## src/rtl/stack_pop_reader_if.sv

```systemverilog
// Storage read port (rd/empty/r_data) plus the valid/ready output stream of stack_pop_reader.
// STACK_POP_READER_LAST_EN adds the m_last sideband to the stream.
interface stack_pop_reader_if #(
   parameter int B = 4
);
   logic         rd;
   logic         empty;
   logic [B-1:0] r_data;
   logic [B-1:0] m_data;
   logic         m_valid;
   logic         m_ready;
`ifdef STACK_POP_READER_LAST_EN
   logic         m_last;

   modport master (
      output rd, m_data, m_valid, m_last,
      input  empty, r_data, m_ready
   );

   modport slave (
      input  rd, m_data, m_valid, m_last,
      output empty, r_data, m_ready
   );
`else
   modport master (
      output rd, m_data, m_valid,
      input  empty, r_data, m_ready
   );

   modport slave (
      input  rd, m_data, m_valid,
      output empty, r_data, m_ready
   );
`endif
endinterface

```

## src/rtl/stack_pop_reader.sv

```systemverilog
// Pops a requested burst of words from 1-cycle-latency block-RAM storage into a 2-entry output FIFO.
// Optional macro STACK_POP_READER_LAST_EN tags the final word of each burst with m_last.
module stack_pop_reader #(
   parameter int B     = 4,
   parameter int CNT_W = 8
) (
   input  logic               clk,
   input  logic               reset,
   input  logic               start,
   input  logic [CNT_W-1:0]   count,
   output logic               busy,
   output logic               done,
   stack_pop_reader_if.master bus
);

   typedef enum logic [1:0] {
      S_IDLE,
      S_POP,
      S_DRAIN,
      S_DONE
   } state_t;

   state_t           state_q,     state_d;
   logic [CNT_W-1:0] remaining_q, remaining_d;
   logic             in_flight_q, in_flight_d;
   logic [1:0]       occ_q,       occ_d;
   logic             head_q,      head_d;
   logic             tail_q,      tail_d;
   logic [B-1:0]     buf_data_q [2];
   logic [B-1:0]     buf_data_d [2];
`ifdef STACK_POP_READER_LAST_EN
   logic             last_flight_q, last_flight_d;
   logic             buf_last_q [2];
   logic             buf_last_d [2];
`endif

   logic       xfer;
   logic       last_pop;
   logic [1:0] committed;

   assign bus.m_valid = (occ_q != 2'd0);
   assign bus.m_data  = buf_data_q[head_q];
`ifdef STACK_POP_READER_LAST_EN
   assign bus.m_last  = buf_last_q[head_q];
`endif

   assign xfer = bus.m_valid & bus.m_ready;
   // A head word leaving this cycle frees its slot before the in-flight word can land,
   // so counting it keeps the 1 word/cycle stream while still guaranteeing a landing slot.
   assign committed = occ_q + {1'b0, in_flight_q} - {1'b0, xfer};
   assign last_pop  = bus.rd && (remaining_q == CNT_W'(1));

   always_ff @(posedge clk) begin
      // NOTE: sequential state uses non-blocking assignments so every flop samples pre-edge values.
      if (reset) begin
         state_q     <= S_IDLE;
         remaining_q <= '0;
         in_flight_q <= 1'b0;
         occ_q       <= 2'd0;
         head_q      <= 1'b0;
         tail_q      <= 1'b0;
         // NOTE: the buffer is reset only because m_data must read 0 after reset; larger storage would not be.
         buf_data_q[0] <= '0;
         buf_data_q[1] <= '0;
`ifdef STACK_POP_READER_LAST_EN
         last_flight_q <= 1'b0;
         buf_last_q[0] <= 1'b0;
         buf_last_q[1] <= 1'b0;
`endif
      end else begin
         state_q     <= state_d;
         remaining_q <= remaining_d;
         in_flight_q <= in_flight_d;
         occ_q       <= occ_d;
         head_q      <= head_d;
         tail_q      <= tail_d;
         buf_data_q  <= buf_data_d;
`ifdef STACK_POP_READER_LAST_EN
         last_flight_q <= last_flight_d;
         buf_last_q    <= buf_last_d;
`endif
      end
   end

   always_comb begin
      // NOTE: every comb output gets a default first so no path leaves it unassigned (no latch).
      state_d = state_q;
      case (state_q)
         S_IDLE:  if (start) state_d = (count != '0) ? S_POP : S_DONE;
         S_POP:   if (last_pop) state_d = S_DRAIN;
         S_DRAIN: if (!in_flight_q && (occ_q == 2'd0)) state_d = S_DONE;
         S_DONE:  state_d = S_IDLE;
         default: state_d = S_IDLE;
      endcase
   end

   always_comb begin
      busy   = 1'b0;
      done   = 1'b0;
      bus.rd = 1'b0;
      case (state_q)
         S_POP: begin
            busy   = 1'b1;
            bus.rd = (remaining_q != '0) && !bus.empty && (committed < 2'd2);
         end
         S_DRAIN: busy = 1'b1;
         S_DONE:  done = 1'b1;
         default: ;
      endcase
   end

   always_comb begin
      remaining_d = remaining_q;
      if ((state_q == S_IDLE) && start) begin
         remaining_d = count;
      end else if (bus.rd) begin
         remaining_d = remaining_q - CNT_W'(1);
      end

      in_flight_d = bus.rd;
      occ_d       = committed;
      head_d      = head_q ^ xfer;
      tail_d      = tail_q ^ in_flight_q;

      buf_data_d = buf_data_q;
      if (in_flight_q) buf_data_d[tail_q] = bus.r_data;
`ifdef STACK_POP_READER_LAST_EN
      last_flight_d = last_pop;
      buf_last_d    = buf_last_q;
      if (in_flight_q) buf_last_d[tail_q] = last_flight_q;
`endif
   end

endmodule

```

## src/flat_wrapper.sv

```systemverilog
// flat-port wrapper written by rule: the top's interface ports become plain ports
module stack_pop_reader_flat 
#(
   parameter int B     = 4,
   parameter int CNT_W = 8
)
  (clk, reset, start, count, busy, done, bus_rd, bus_m_data, bus_m_valid, bus_empty, bus_r_data, bus_m_ready);
  stack_pop_reader_if #(.B(B)) bus_i ();
  input  logic clk;
  input  logic reset;
  input  logic start;
  input  logic [CNT_W-1:0] count;
  output logic busy;
  output logic done;
  output wire logic [$bits(bus_i.rd)-1:0] bus_rd;
  output wire logic [$bits(bus_i.m_data)-1:0] bus_m_data;
  output wire logic [$bits(bus_i.m_valid)-1:0] bus_m_valid;
  input wire logic [$bits(bus_i.empty)-1:0] bus_empty;
  input wire logic [$bits(bus_i.r_data)-1:0] bus_r_data;
  input wire logic [$bits(bus_i.m_ready)-1:0] bus_m_ready;
  assign bus_rd = bus_i.rd;
  assign bus_m_data = bus_i.m_data;
  assign bus_m_valid = bus_i.m_valid;
  assign bus_i.empty = bus_empty;
  assign bus_i.r_data = bus_r_data;
  assign bus_i.m_ready = bus_m_ready;
  stack_pop_reader #(.B(B), .CNT_W(CNT_W)) u_core (.clk(clk), .reset(reset), .start(start), .count(count), .busy(busy), .done(done), .bus(bus_i));
endmodule
```

## config.mk

```make
export PLATFORM = asap7
export DESIGN_NAME = stack_pop_reader_flat
export DESIGN_NICKNAME = d
export VERILOG_FILES = /design/src/rtl/stack_pop_reader_if.sv /design/src/rtl/stack_pop_reader.sv /design/src/flat_wrapper.sv
export SDC_FILE = /design/constraint.sdc
export NUM_CORES = 1
export LEC_CHECK = 0
export BUFFER_PORTS_ARGS = -buffer_cell BUFx2_ASAP7_75t_R
export CAP_MARGIN = 20
export CORE_MARGIN = 1.2
export CORE_UTILIZATION = 51
export CORNER = TC
export DETAILED_ROUTE_END_ITERATION = 8
export GPL_ROUTABILITY_DRIVEN = 0
export HOLD_SLACK_MARGIN = 6.0
export PLACE_DENSITY = 0.75
export SYNTH_ARGS = -nofsm -noshare
export SYNTH_HDL_FRONTEND = slang
export SYNTH_SLANG_ARGS = --single-unit
```

## constraint.sdc

```tcl
# times in ps, capacitances in fF
create_clock -name clk -period 235 [get_ports clk]
set_clock_uncertainty 5 [all_clocks]
set_input_delay 11.75 -clock clk [delete_from_list [all_inputs] [get_ports clk]]
set_output_delay 11.75 -clock clk [all_outputs]
set_load 1 [all_outputs]
```

; ---- Yosys cells after proc, flatten, opt, wreduce, memory -nomap -nowiden
; Index checks and enable logic that the tools add are counted.
[totals]
reg_bits = 23
[classes]
bitwise_logic = 5
reduce_logical = 16
order_cmp = 4
muxes = 16
n_eq_ne = 7
addsub = 3
[ops]
columns = operator, n
row1 = $mux W4, 4
row2 = $mux W8, 2
row3 = $reduce_bool A8 Y1, 2
row4 = $bwmux W8, 1
row5 = $eq A8 B1 Y1 const B, 1
row6 = $mux W2, 4
row7 = $pmux W2 S4, 1
row8 = $sub A8 B1 Y8 const B, 1
row9 = $logic_and A1 B1 Y1, 6
row10 = $demux W4 S1, 1
row11 = $eq A2 B2 Y1 const B, 2
row12 = $ge A2 B2 Y1 const B, 2
row13 = $logic_not A2 Y1, 2
row14 = $ne A2 B1 Y1 const B, 2
row15 = $not A1 Y2, 2
row16 = $reduce_bool A2 Y1, 2
row17 = $mux W1, 3
row18 = $reduce_and A3 Y1, 1
row19 = $add A2 B1 Y2, 1
row20 = $eq A2 B1 Y1 const B, 1
row21 = $logic_not A1 Y1, 2
row22 = $lt A2 B1 Y1 const B, 1
row23 = $lt A2 B2 Y1 const B, 1
row24 = $ne A2 B2 Y1 const B, 1
row25 = other kinds (4), 5

; ---- Logic depth before layout (Yosys ltp)
; Gate-level depths: netlist of the first run.
[logic_depth]
ltp_word = 9
mapped_depth = 8

; ---- Least setup slack after synthesis of the first run
; OpenSTA, ideal clock, no wires.
[synth_timing]
path_type = register -> register
start = reg u_core.in_flight_q
end = reg u_core.remaining_q[5]
t_required_ps = 212.0
synth_period_minus_slack_ps = 263.7
arrival_time_ps = 240.7
setup_slack_ps = -28.7
setup_time_ps = 18.0
path_stages_with_launch = 7
path_cell_list = DFFHQNx1 -> AO21x1 -> AO221x2 -> AND4x1 -> BUFx6f -> AND5x1 -> OR4x1
[synth_between]
elab_chain_len = 6
[synth_rtl]
columns = element, line
row1 = from (decl), stack_pop_reader.sv:25  ; logic in_flight_q, in_flight_d;
row2 = from (signal assigned), stack_pop_reader.sv:73  ; in_flight_q <= in_flight_d;
row3 = $add A2 B1 Y2, stack_pop_reader.sv:50  ; assign committed = occ_q + {1'b0, in_flight_q} - {1'b0, xfer};
row4 = $sub A2 B1 Y2, stack_pop_reader.sv:50
row5 = $lt A2 B2 Y1, stack_pop_reader.sv:104  ; bus.rd = (remaining_q != '0) && !bus.empty && (committed < 2'd2);
row6 = $logic_and A1 B1 Y1, stack_pop_reader.sv:104
row7 = $mux W1, stack_pop_reader.sv:101  ; case (state_q)
row8 = $reduce_bool A2 Y1 (no line), --
row9 = to (signal assigned), stack_pop_reader.sv:72  ; remaining_q <= remaining_d;
row10 = to (decl), stack_pop_reader.sv:24  ; logic [CNT_W-1:0] remaining_q, remaining_d;
; Every way passes these cells.
; A chain may end at the register's enable or synchronous reset.

; ---- Worst setup path in the final report of the first run
[layout_timing]
start = reg u_core.occ_q[1]
end = reg u_core.remaining_q[2]
[layout_between]
elab_chain_len = 7
elab_cells_between_ends = 8
classes_between = add/sub (2) / order compare (1) / mux (1) / bitwise (1) / reduce/logical (3)
[layout_rtl]
columns = element, line
row1 = from (decl), stack_pop_reader.sv:26  ; logic [1:0] occ_q, occ_d;
row2 = from (signal assigned), stack_pop_reader.sv:59  ; occ_q <= 2'd0;
row3 = from (signal assigned), stack_pop_reader.sv:74  ; occ_q <= occ_d;
row4 = "parallel branches: the longest is 2 deep, another holds $add A2 B1 Y2", --
row5 = $sub A2 B1 Y2 (*), stack_pop_reader.sv:50
row6 = $lt A2 B2 Y1 (*), stack_pop_reader.sv:104
row7 = $logic_and A1 B1 Y1 (*), stack_pop_reader.sv:104
row8 = $mux W1 (*), stack_pop_reader.sv:101
row9 = $reduce_bool A2 Y1 (no line) (*), --
; Every way passes the cells marked *.

==> metrics.cfg, run 1 <==
[sta]
slew_violations=0
worst_pin_slew_ps=74.7
setup_viol=11
fin_ws_ps=-35.9
hold_violations=0
fin_crit_ps=271
rsz0062_at_grt=yes
setup_tns_ps=-289
fmax_mhz=3690
period_share=1.15
slew_headroom=0.766

[worst_setup_path]
cp_slowest_cell=DFFHQNx1
worstPathArrival_ps=310
critical_path_class=reg -> reg
cp_max_fo=8
r2r-end=u_core.remaining_q[2]$_SDFFE_PP0P_
crit_chain=AO21x1 > AO221x2 > AND4x1 > BUFx3 > BUFx6f > AND5x2 > OR3x1
slowest_delay_ps=74
reg2regPathDepth=7
r2r_start=u_core.occ_q[1]$_SDFF_PP0_
crit_required_ps=274
r2r_slack_ps=-36
crit_path_end_kind=flop
start_kind=flop

[yosys]
ys.flop_type=DFFHQNx1
synthArstFlopShare=0
ys_seq_elements=23
synth_common_cells=DFFHQNx1, NAND2x1, INVx1
syn_nets=181
yosys_warnings=1
synth_top_area_share=0.340
synth_area_um2=19.7
synth_area_leader_cell=DFFHQNx1
syn_avg_cell_area_um2=0.120
synth_seq_area_share=0.340
synthCells=164
ys_top_cells_by_area=DFFHQNx1, NAND2x1, OA211x2
synth_most_common_cell=DFFHQNx1
synth_cell_types=24

[min_path]
hold_class=in -> reg
whs_path_depth=5
holdPathEnd=u_core.remaining_q[3]$_SDFFE_PP0P_
min_from=count[3]

[finish]
fin_area_um2=27.1
layout-drive-gt1-share=0.478
diodes=0
nets=246
final_cells=272
post-route-util=0.740
syn_to_final_growth_pct=37.1

[clocking]
clock_latency_ps=51
cts_root_buf=BUFx2
cts_made_buffers=3
clock_sink_count=23
cts_tree=built
clockBufferDepth=2
clkTransAtPathRegs_ps=44
h-tree-depth=1

[die]
io_pins=25
die_width_um=8.62
start_util=0.540
fp.dieH_um=8.62
fp-row-count=22
core_area_um2=36.6
die_area_um2=74.3

[power]
leakage_uw=0.0263
p_total_uw=362
cellPowerDensity_mw_per_mm2=13400
max-vdd-ir-drop_mv=5.24

[global_routing]
grt_max_degree=15
gr-total-overflow=0
use_m3=0.140
gr-usage-all-layers=0.0691
grt_first_pass_wirelength_um=695
m4_usage=0.0222
grt_pass1_vias=1651
grt.busiest_layer=M2
m2_usage=0.148

[placement]
port_buffers=24
placed_area_um2=24.2
dp.cells=243
place_hpwl_um=295

[drt]
wl_m2_um=143
dr_total_vias=1686
wl_um=408
wl_m4_um=44
antenna_left=0
drcViolationCount=0
vias_per_cell=6.20
wire_per_inst_um=1.50
route.m3.wl_um=202
dr.pass1.iters=3
drt_iter0_markers=27

[run_status]
status=finished, violations left
violations=negative setup slack

[flow_run]
maxCapViolCount=0

## worst max-delay path: cells and delay by family (launching register included)
kind,cells,cell delay (ps)
and+or+nand+nor,3,87
AOI/OAI and AO/OA,2,55
DFF,1,74
buffers and inverters,2,41
## what timing repair did
item,4_1_cts,5_1_grt
resized for setup,5,3
setup buffers,4,2
endpoints found under the hold margin,21,0
hold buffers,20,0
setup endpoints to repair,11,16
pin swaps,1,8
## state kept, by name, summed over array words and instances (netlist names)
name                cells
u_core.buf_data_q       8
u_core.head_q           1
u_core.state_q          2
u_core.occ_q            2
u_core.in_flight_q      1
u_core.tail_q           1
u_core.remaining_q      8
## area by class of cell
class,count,area (µm²)
flip-flops and latches,23,6.72
inverters,17,0.744
repair buffers,70,5.79
well taps,44,1.28
multi-input cells,114,11.9
clock buffers,4,0.656
fillers,187,9.51
## metal layers
layer,up-vias,part of all wire
M2,870,0.35
M5,0,0.042
M3,101,0.50
M4,17,0.11
M6,0,0
M1,698,-
M7,-,0
## how the worst max path moves through the flow
stage	start	end	slack [ps]	cells past startpoint
3_3_place_gp	u_core.in_flight_q$_SDFF_PP0_	u_core.remaining_q[2]$_SDFFE_PP0P_	-22	6
5_1_grt	u_core.occ_q[1]$_SDFF_PP0_	bus_rd	-43	5
3_5_place_dp	u_core.in_flight_q$_SDFF_PP0_	u_core.remaining_q[2]$_SDFFE_PP0P_	-27	6
6_report	u_core.occ_q[1]$_SDFF_PP0_	u_core.remaining_q[2]$_SDFFE_PP0P_	-36	7
2_1_floorplan	u_core.in_flight_q$_SDFF_PP0_	u_core.remaining_q[7]$_SDFFE_PP0P_	-27	7
4_1_cts	u_core.occ_q[1]$_SDFF_PP0_	bus_rd	-35	5
## through the flow
step	worst slack (ps)	hold WS, ps
after detailed placement	-26.8	44.1
final	-35.9	8.02
after global routing	-42.6	6.35
after CTS	-34.9	6.61
after floorplan	-27.2	26.2
after global placement	-21.9	43.6
## power breakdown
part	total (µW)	internal, µW	switching, µW
clock	94.0	55.3	38.7
sequential	139	131	8.51
combinational	129	70.1	58.7
## cells by family after synthesis
family          count (synthesis)  share of synthesized area
simple gates                   78                      0.360
compound gates                 33                      0.185
buf+inv                        27                     0.0916
xor+xnor                        3                     0.0244
flops                          23                      0.340
## placed cells by master, fill, tap and decap left out, types with 6 or more instances in the layout
cell      count
AOI21x1       6
DFFHQNx1     22
BUFx3        22
OA211x2      10
OR3x1        12
NAND2x1      20
AND2x2        6
AND4x1        6
OA21x2        7
BUFx2        46
NOR2x1        9
AO21x1        6
INVx1        17
AND3x1       12
Power figures use the tool's default switching activity.
==> run 2, diff against run 1 <==
Settings changed: CORE_UTILIZATION 51 to 30, PLACE_DENSITY 0.75 to 0.49.
==> run 2 against run 1 <==
Sequential cell count unchanged. Clock power shrank 28%. Power fell by 8.0%. Hold slack better by 0.59 ps. Sequential share of layout area is 0.054 points lower. Design area is the same. Fmax up 0.46%. Register-to-register slack better by 3 ps. Global-route usage decreased by 2.1 points. Critical endpoint is now bus_rd. Largest cell class unchanged. The run still ends with negative setup slack unresolved. Via count shrank 3.1%. Critical path depth fell by 2.
==> metrics.cfg, run 2 (synthesized netlist as in run 1, its figures left out) <==
[run_status]
status=finished, violations left  ; unchanged
violations=negative setup slack  ; unchanged

[drt]
drt_iter0_markers=9  ; was 27
dr_total_vias=1633  ; was 1686
dr.pass1.iters=2  ; was 3
drcViolationCount=0  ; unchanged
wire_per_inst_um=1.46  ; was 1.50 µm
wl_um=417  ; was 408 µm
vias_per_cell=5.73  ; was 6.20
antenna_left=0  ; unchanged
wl_m2_um=179  ; was 143 µm
route.m3.wl_um=201  ; was 202 µm
wl_m4_um=24  ; was 44 µm

[worst_setup_path]
r2r_start=u_core.occ_q[1]$_SDFF_PP0_  ; unchanged
critical_path_class=reg -> out  ; was reg -> reg
crit_required_ps=218  ; was 274 ps
reg2regPathDepth=6  ; was 7
r2r_slack_ps=-33  ; was -36 ps
worstPathArrival_ps=253  ; was 310 ps
crit_path_end_kind=output port  ; was flop
crit_start=u_core.occ_q[1]$_SDFF_PP0_  ; unchanged
cp_max_fo=5  ; was 8
critPathCapture=bus_rd  ; was u_core.remaining_q[2]$_SDFFE_PP0P_
start_kind=flop  ; unchanged
r2r-end=u_core.remaining_q[2]$_SDFFE_PP0P_  ; unchanged

[die]
fp-row-count=29  ; was 22
die_width_um=10.5  ; was 8.62 µm
io_pins=25  ; unchanged
fp.dieH_um=10.5  ; was 8.62 µm
core_area_um2=63.0  ; was 36.6 µm²
start_util=0.313  ; was 0.540
die_area_um2=110  ; was 74.3 µm²

[flow_run]
maxCapViolCount=0  ; unchanged

[global_routing]
grt_first_pass_wirelength_um=712  ; was 695 µm
gr-usage-all-layers=0.0486  ; was 0.0691
grt_max_degree=18  ; was 15
grt_pass1_vias=1595  ; was 1651
gr-total-overflow=0  ; unchanged

[clocking]
h-tree-depth=1  ; unchanged
cts_root_buf=BUFx2  ; unchanged
clockBufferDepth=2  ; unchanged
clkTransAtPathRegs_ps=42  ; was 44 ps
clock_sink_count=23  ; unchanged
clock_latency_ps=49  ; was 51 ps
cts_tree=built  ; unchanged
cts_made_buffers=3  ; unchanged

[sta]
fin_crit_ps=270  ; was 271 ps
period_share=1.15  ; about the same
fin_ws_ps=-34.6  ; was -35.9 ps
setup_viol=10  ; was 11
slew_headroom=0.680  ; was 0.766
rsz0062_at_grt=yes  ; unchanged
setup_tns_ps=-282  ; was -289 ps
hold_violations=0  ; unchanged
hold_slack_ps=8.60  ; was 8.02 ps
slew_violations=0  ; unchanged
fmax_mhz=3710  ; was 3690 MHz
worst_pin_slew_ps=102  ; was 74.7 ps

[finish]
layout_top_registers=u_core.buf_data_q (8), u_core.remaining_q (8)  ; unchanged
layout-drive-gt1-share=0.471  ; was 0.478
fillers=326  ; was 187
most-common-layout-cells=BUFx2, BUFx3, DFFHQNx1  ; unchanged
final_common_cell=BUFx2  ; unchanged
diodes=0  ; unchanged
final_cells=285  ; was 272
syn_to_final_growth_pct=37.1  ; unchanged
nets=245  ; was 246

[min_path]
hold_class=in -> reg  ; unchanged
min_from=count[7]  ; was count[3]

[power]
max-vdd-ir-drop_mv=2.51  ; was 5.24 mV
cellPowerDensity_mw_per_mm2=12300  ; was 13400 mW/mm²
leakage_uw=0.0256  ; was 0.0263 µW

[placement]
dp.cells=259  ; was 243
port_buffers=24  ; unchanged
place_hpwl_um=327  ; was 295 µm

run 2: changes by cell type in the layout (fill, tap and decap cells not counted), sizes merged:
cell	delta
BUF	-1
run 2: repair_timing:
| item | 4_1_cts | 5_1_grt |
|---|---|---|
| setup buffers | 3 | 3 |
| endpoints found under the hold margin | 16 | 1 |
| hold buffers | 16 | 1 |
| pin swaps | 2 | 1 |
| gates resized for setup | 3 | 1 |
| endpoints found under the setup margin | 12 | 16 |
run 2: worst min-delay path by stage:
stage	to	slack, ps	cells after the start
after floorplan	u_core.buf_data_q[0]$_SDFFE_PP0P_	26	1
after global placement	u_core.buf_data_q[7]$_SDFFE_PP0P_	44	2
after detailed placement	u_core.buf_data_q[3]$_SDFFE_PP0P_	44	2
after CTS	u_core.state_q[1]$_SDFFE_PP0P_	7	4
after global routing	u_core.remaining_q[7]$_SDFFE_PP0P_	7	3
final	u_core.remaining_q[7]$_SDFFE_PP0P_	9	3
run 2: area by class of cell:
type | instances | area (µm²) | share of cell area
Clock buffer | 4 | 0.423 | 0.0156
Inverter | 17 | 0.744 | 0.0275
Multi-Input combinational cell | 114 | 11.9 | 0.439
Sequential cell | 23 | 6.71 | 0.248
Tap cell | 58 | 1.69 | 0.0625
Timing Repair Buffer | 69 | 5.63 | 0.208
run 2: worst max-delay path: stages (launching register included):
cell and delay [ps]:
DFFHQNx1 75, AO21x1 23, AO221x2 33, AND4x1 33
BUFx3 23, BUFx6f 16
run 2: per-stage QoR:
stage / power (µW) / utilization / setup slack (ps) / cell area, µm²
2_1_floorplan: 227 / - / -27.2 / 20.3
3_3_place_gp: 260 / 0.394 / -21.6 / 24.8
3_5_place_dp: 261 / 0.394 / -23.7 / 24.8
4_1_cts: 331 / 0.423 / -36.3 / 26.7
5_1_grt: 345 / 0.430 / -43.1 / 27.1
6_report: 333 / 0.430 / -34.6 / 27.1
run 2: power by group:
group | internal [µW] | total, µW | leakage (µW) | switching (µW)
clock network | 31.1 | 67.6 | 0.000512 | 36.5
logic | 68.3 | 127 | 0.0200 | 58.4
registers | 131 | 139 | 0.00511 | 8.05
run 2: layer usage:
layer / track usage / share of wire / vias to the layer above
M1: - / - / 696
M2: 0.109 / 0.43 / 856
M3: 0.0979 / 0.48 / 69
M4: 0.0157 / 0.058 / 12
M5: 0.0117 / 0.026 / 0
M6: 0 / 0 / 0
M7: 0 / 0 / -
==> run 3, diff against run 2 <==
Settings changed: CORE_ASPECT_RATIO set to 0.75.
==> run 3 against run 2 <==
Register-to-register slack better by 6 ps. Setup slack improved by 7.2 ps. Count of clock-buffer cells in the layout did not move. Wire length rose by 7.4%. Global-route usage grew 0.22 points. Final cell count shrank 1.1%. The flow still finishes with violations (negative setup slack). Critical path type unchanged. Sequential share of layout area decreased by 0.30 points. Clock power hardly changed. Core utilization up 0.84 points. Largest cell class unchanged.
==> metrics.cfg, run 3 (synthesized netlist as in run 1, its figures left out) <==
[finish]
most-common-layout-cells=BUFx2, BUFx3, DFFHQNx1  ; unchanged
nets=250  ; was 245
diodes=0  ; unchanged
post-route-util=0.438  ; was 0.430
syn_to_final_growth_pct=39.1  ; was 37.1%
fin_area_um2=27.5  ; was 27.1 µm²
final_cells=282  ; was 285
layout_top_registers=u_core.buf_data_q (8), u_core.remaining_q (8)  ; unchanged
fillers=346  ; was 326
final_common_cell=BUFx2  ; unchanged
layout-drive-gt1-share=0.487  ; was 0.471

[sta]
fin_crit_ps=262  ; was 270 ps
period_share=1.12  ; was 1.15
slew_violations=0  ; unchanged
fin_ws_ps=-27.4  ; was -34.6 ps
rsz0062_at_grt=yes  ; unchanged
hold_violations=0  ; unchanged
worst_pin_slew_ps=125  ; was 102 ps
setup_viol=11  ; was 10
fmax_mhz=3810  ; was 3710 MHz
slew_headroom=0.610  ; was 0.680

[drt]
dr.pass1.iters=4  ; was 2
vias_per_cell=6.15  ; was 5.73
wl_um=448  ; was 417 µm
route.m3.wl_um=219  ; was 201 µm
antenna_left=0  ; unchanged
dr_total_vias=1735  ; was 1633
drcViolationCount=0  ; unchanged
wl_m2_um=181  ; was 179 µm
wire_per_inst_um=1.59  ; was 1.46 µm
drt_iter0_markers=70  ; was 9
wl_m4_um=27  ; was 24 µm

[worst_setup_path]
slowest_delay_ps=70  ; was 75 ps
start_kind=flop  ; unchanged
critical_path_class=reg -> out  ; unchanged
worst-path-buf-inv=2  ; unchanged
crit_required_ps=218  ; about the same
crit_path_end_kind=output port  ; unchanged
cp_top_family=flip-flops  ; unchanged
cp_slowest_cell=DFFHQNx1  ; unchanged
worstPathArrival_ps=246  ; was 253 ps
cp_max_fo=4  ; was 5
crit_chain=AO21x1 > AO221x2 > AND4x1 > BUFx3 > BUFx6f  ; unchanged
r2r_slack_ps=-27  ; was -33 ps

[die]
io_pins=25  ; unchanged
core_area_um2=62.7  ; was 63.0 µm²
start_util=0.315  ; was 0.313
fp.dieH_um=9.43  ; was 10.5 µm
die_area_um2=111  ; was 110 µm²
die_width_um=11.8  ; was 10.5 µm
fp-row-count=25  ; was 29

[power]
max-vdd-ir-drop_mv=3.23  ; was 2.51 mV
cellPowerDensity_mw_per_mm2=12400  ; was 12300 mW/mm²
leakage_uw=0.0266  ; was 0.0256 µW

[clocking]
clock_latency_ps=50  ; was 49 ps
h-tree-depth=1  ; unchanged
clockBufferDepth=2  ; unchanged
cts_root_buf=BUFx2  ; unchanged
cts_tree=built  ; unchanged
clkTransAtPathRegs_ps=42  ; about the same
clock_sink_count=23  ; unchanged
cts_made_buffers=3  ; unchanged

[global_routing]
gr-total-overflow=0  ; unchanged
grt_first_pass_wirelength_um=719  ; was 712 µm
gr-usage-all-layers=0.0507  ; was 0.0486
grt_max_degree=18  ; unchanged
grt_pass1_vias=1631  ; was 1595

[placement]
placed_area_um2=24.5  ; was 24.8 µm²
place_hpwl_um=341  ; was 327 µm
dp.cells=250  ; was 259
port_buffers=24  ; unchanged

[min_path]
hold_class=in -> reg  ; unchanged

[run_status]
violations=negative setup slack  ; unchanged
status=finished, violations left  ; unchanged

[flow_run]
maxCapViolCount=0  ; unchanged

## run 3: timing repair
action,4_1_cts,5_1_grt
hold endpoints to repair,19,2
setup buffers,5,3
resized for setup,3,7
pin swaps,5,7
hold buffers,19,2
setup endpoints to repair,13,14
## run 3: area by class of cell
cell class / count / area, µm² / area share
inverters: 17 / 0.744 / 0.0271
flip-flops and latches: 23 / 6.72 / 0.245
multi-input cells: 114 / 11.9 / 0.434
repair buffers: 74 / 6.18 / 0.225
well taps: 50 / 1.46 / 0.0531
clock buffers: 4 / 0.423 / 0.0154
## run 3: tightest hold or removal path, stage by stage
cell and delay, ps:
BUFx2 15, BUFx2 19, NAND2x1 11, AO21x1 19, OAI21x1 9
## run 3: routing by layer
metal | part of all wire | up-vias | GRT usage
M7 | 0 | - | 0
M6 | 0 | 0 | 0
M5 | 0.042 | 0 | 0.0171
M4 | 0.060 | 19 | 0.0186
M3 | 0.49 | 85 | 0.101
M2 | 0.40 | 925 | 0.109
M1 | - | 706 | -
## run 3: final timing paths
path | start | endpoint | cells after the start
worst max-delay path | u_core.in_flight_q$_SDFF_PP0_ | bus_rd | 5
worst min-delay path | count[3] | u_core.remaining_q[3]$_SDFFE_PP0P_ | 5
worst max register to register | u_core.in_flight_q$_SDFF_PP0_ | u_core.remaining_q[5]$_SDFFE_PP0P_ | 7
worst min register to register | u_core.remaining_q[6]$_SDFFE_PP0P_ | u_core.remaining_q[6]$_SDFFE_PP0P_ | 2
## run 3: where the power goes
| group | switching (µW) | internal [µW] |
|---|---|---|
| registers | 8.33 | 131 |
| clock network | 36.6 | 31.1 |
| logic | 60.6 | 73.3 |
| total | 106 | 235 |
## run 3: stage by stage
stage | hold slack, ps | worst slack (ps) | setup TNS, ps | power, µW
global placement | 43.6 | -19.0 | -107 | 260
CTS | 6.21 | -29.2 | -203 | 335
finish | 10.8 | -27.4 | -227 | 341
floorplan | 26.2 | -27.2 | -228 | 227
global route | 7.35 | -38.3 | -304 | 352
detailed placement | 44.1 | -22.8 | -132 | 261
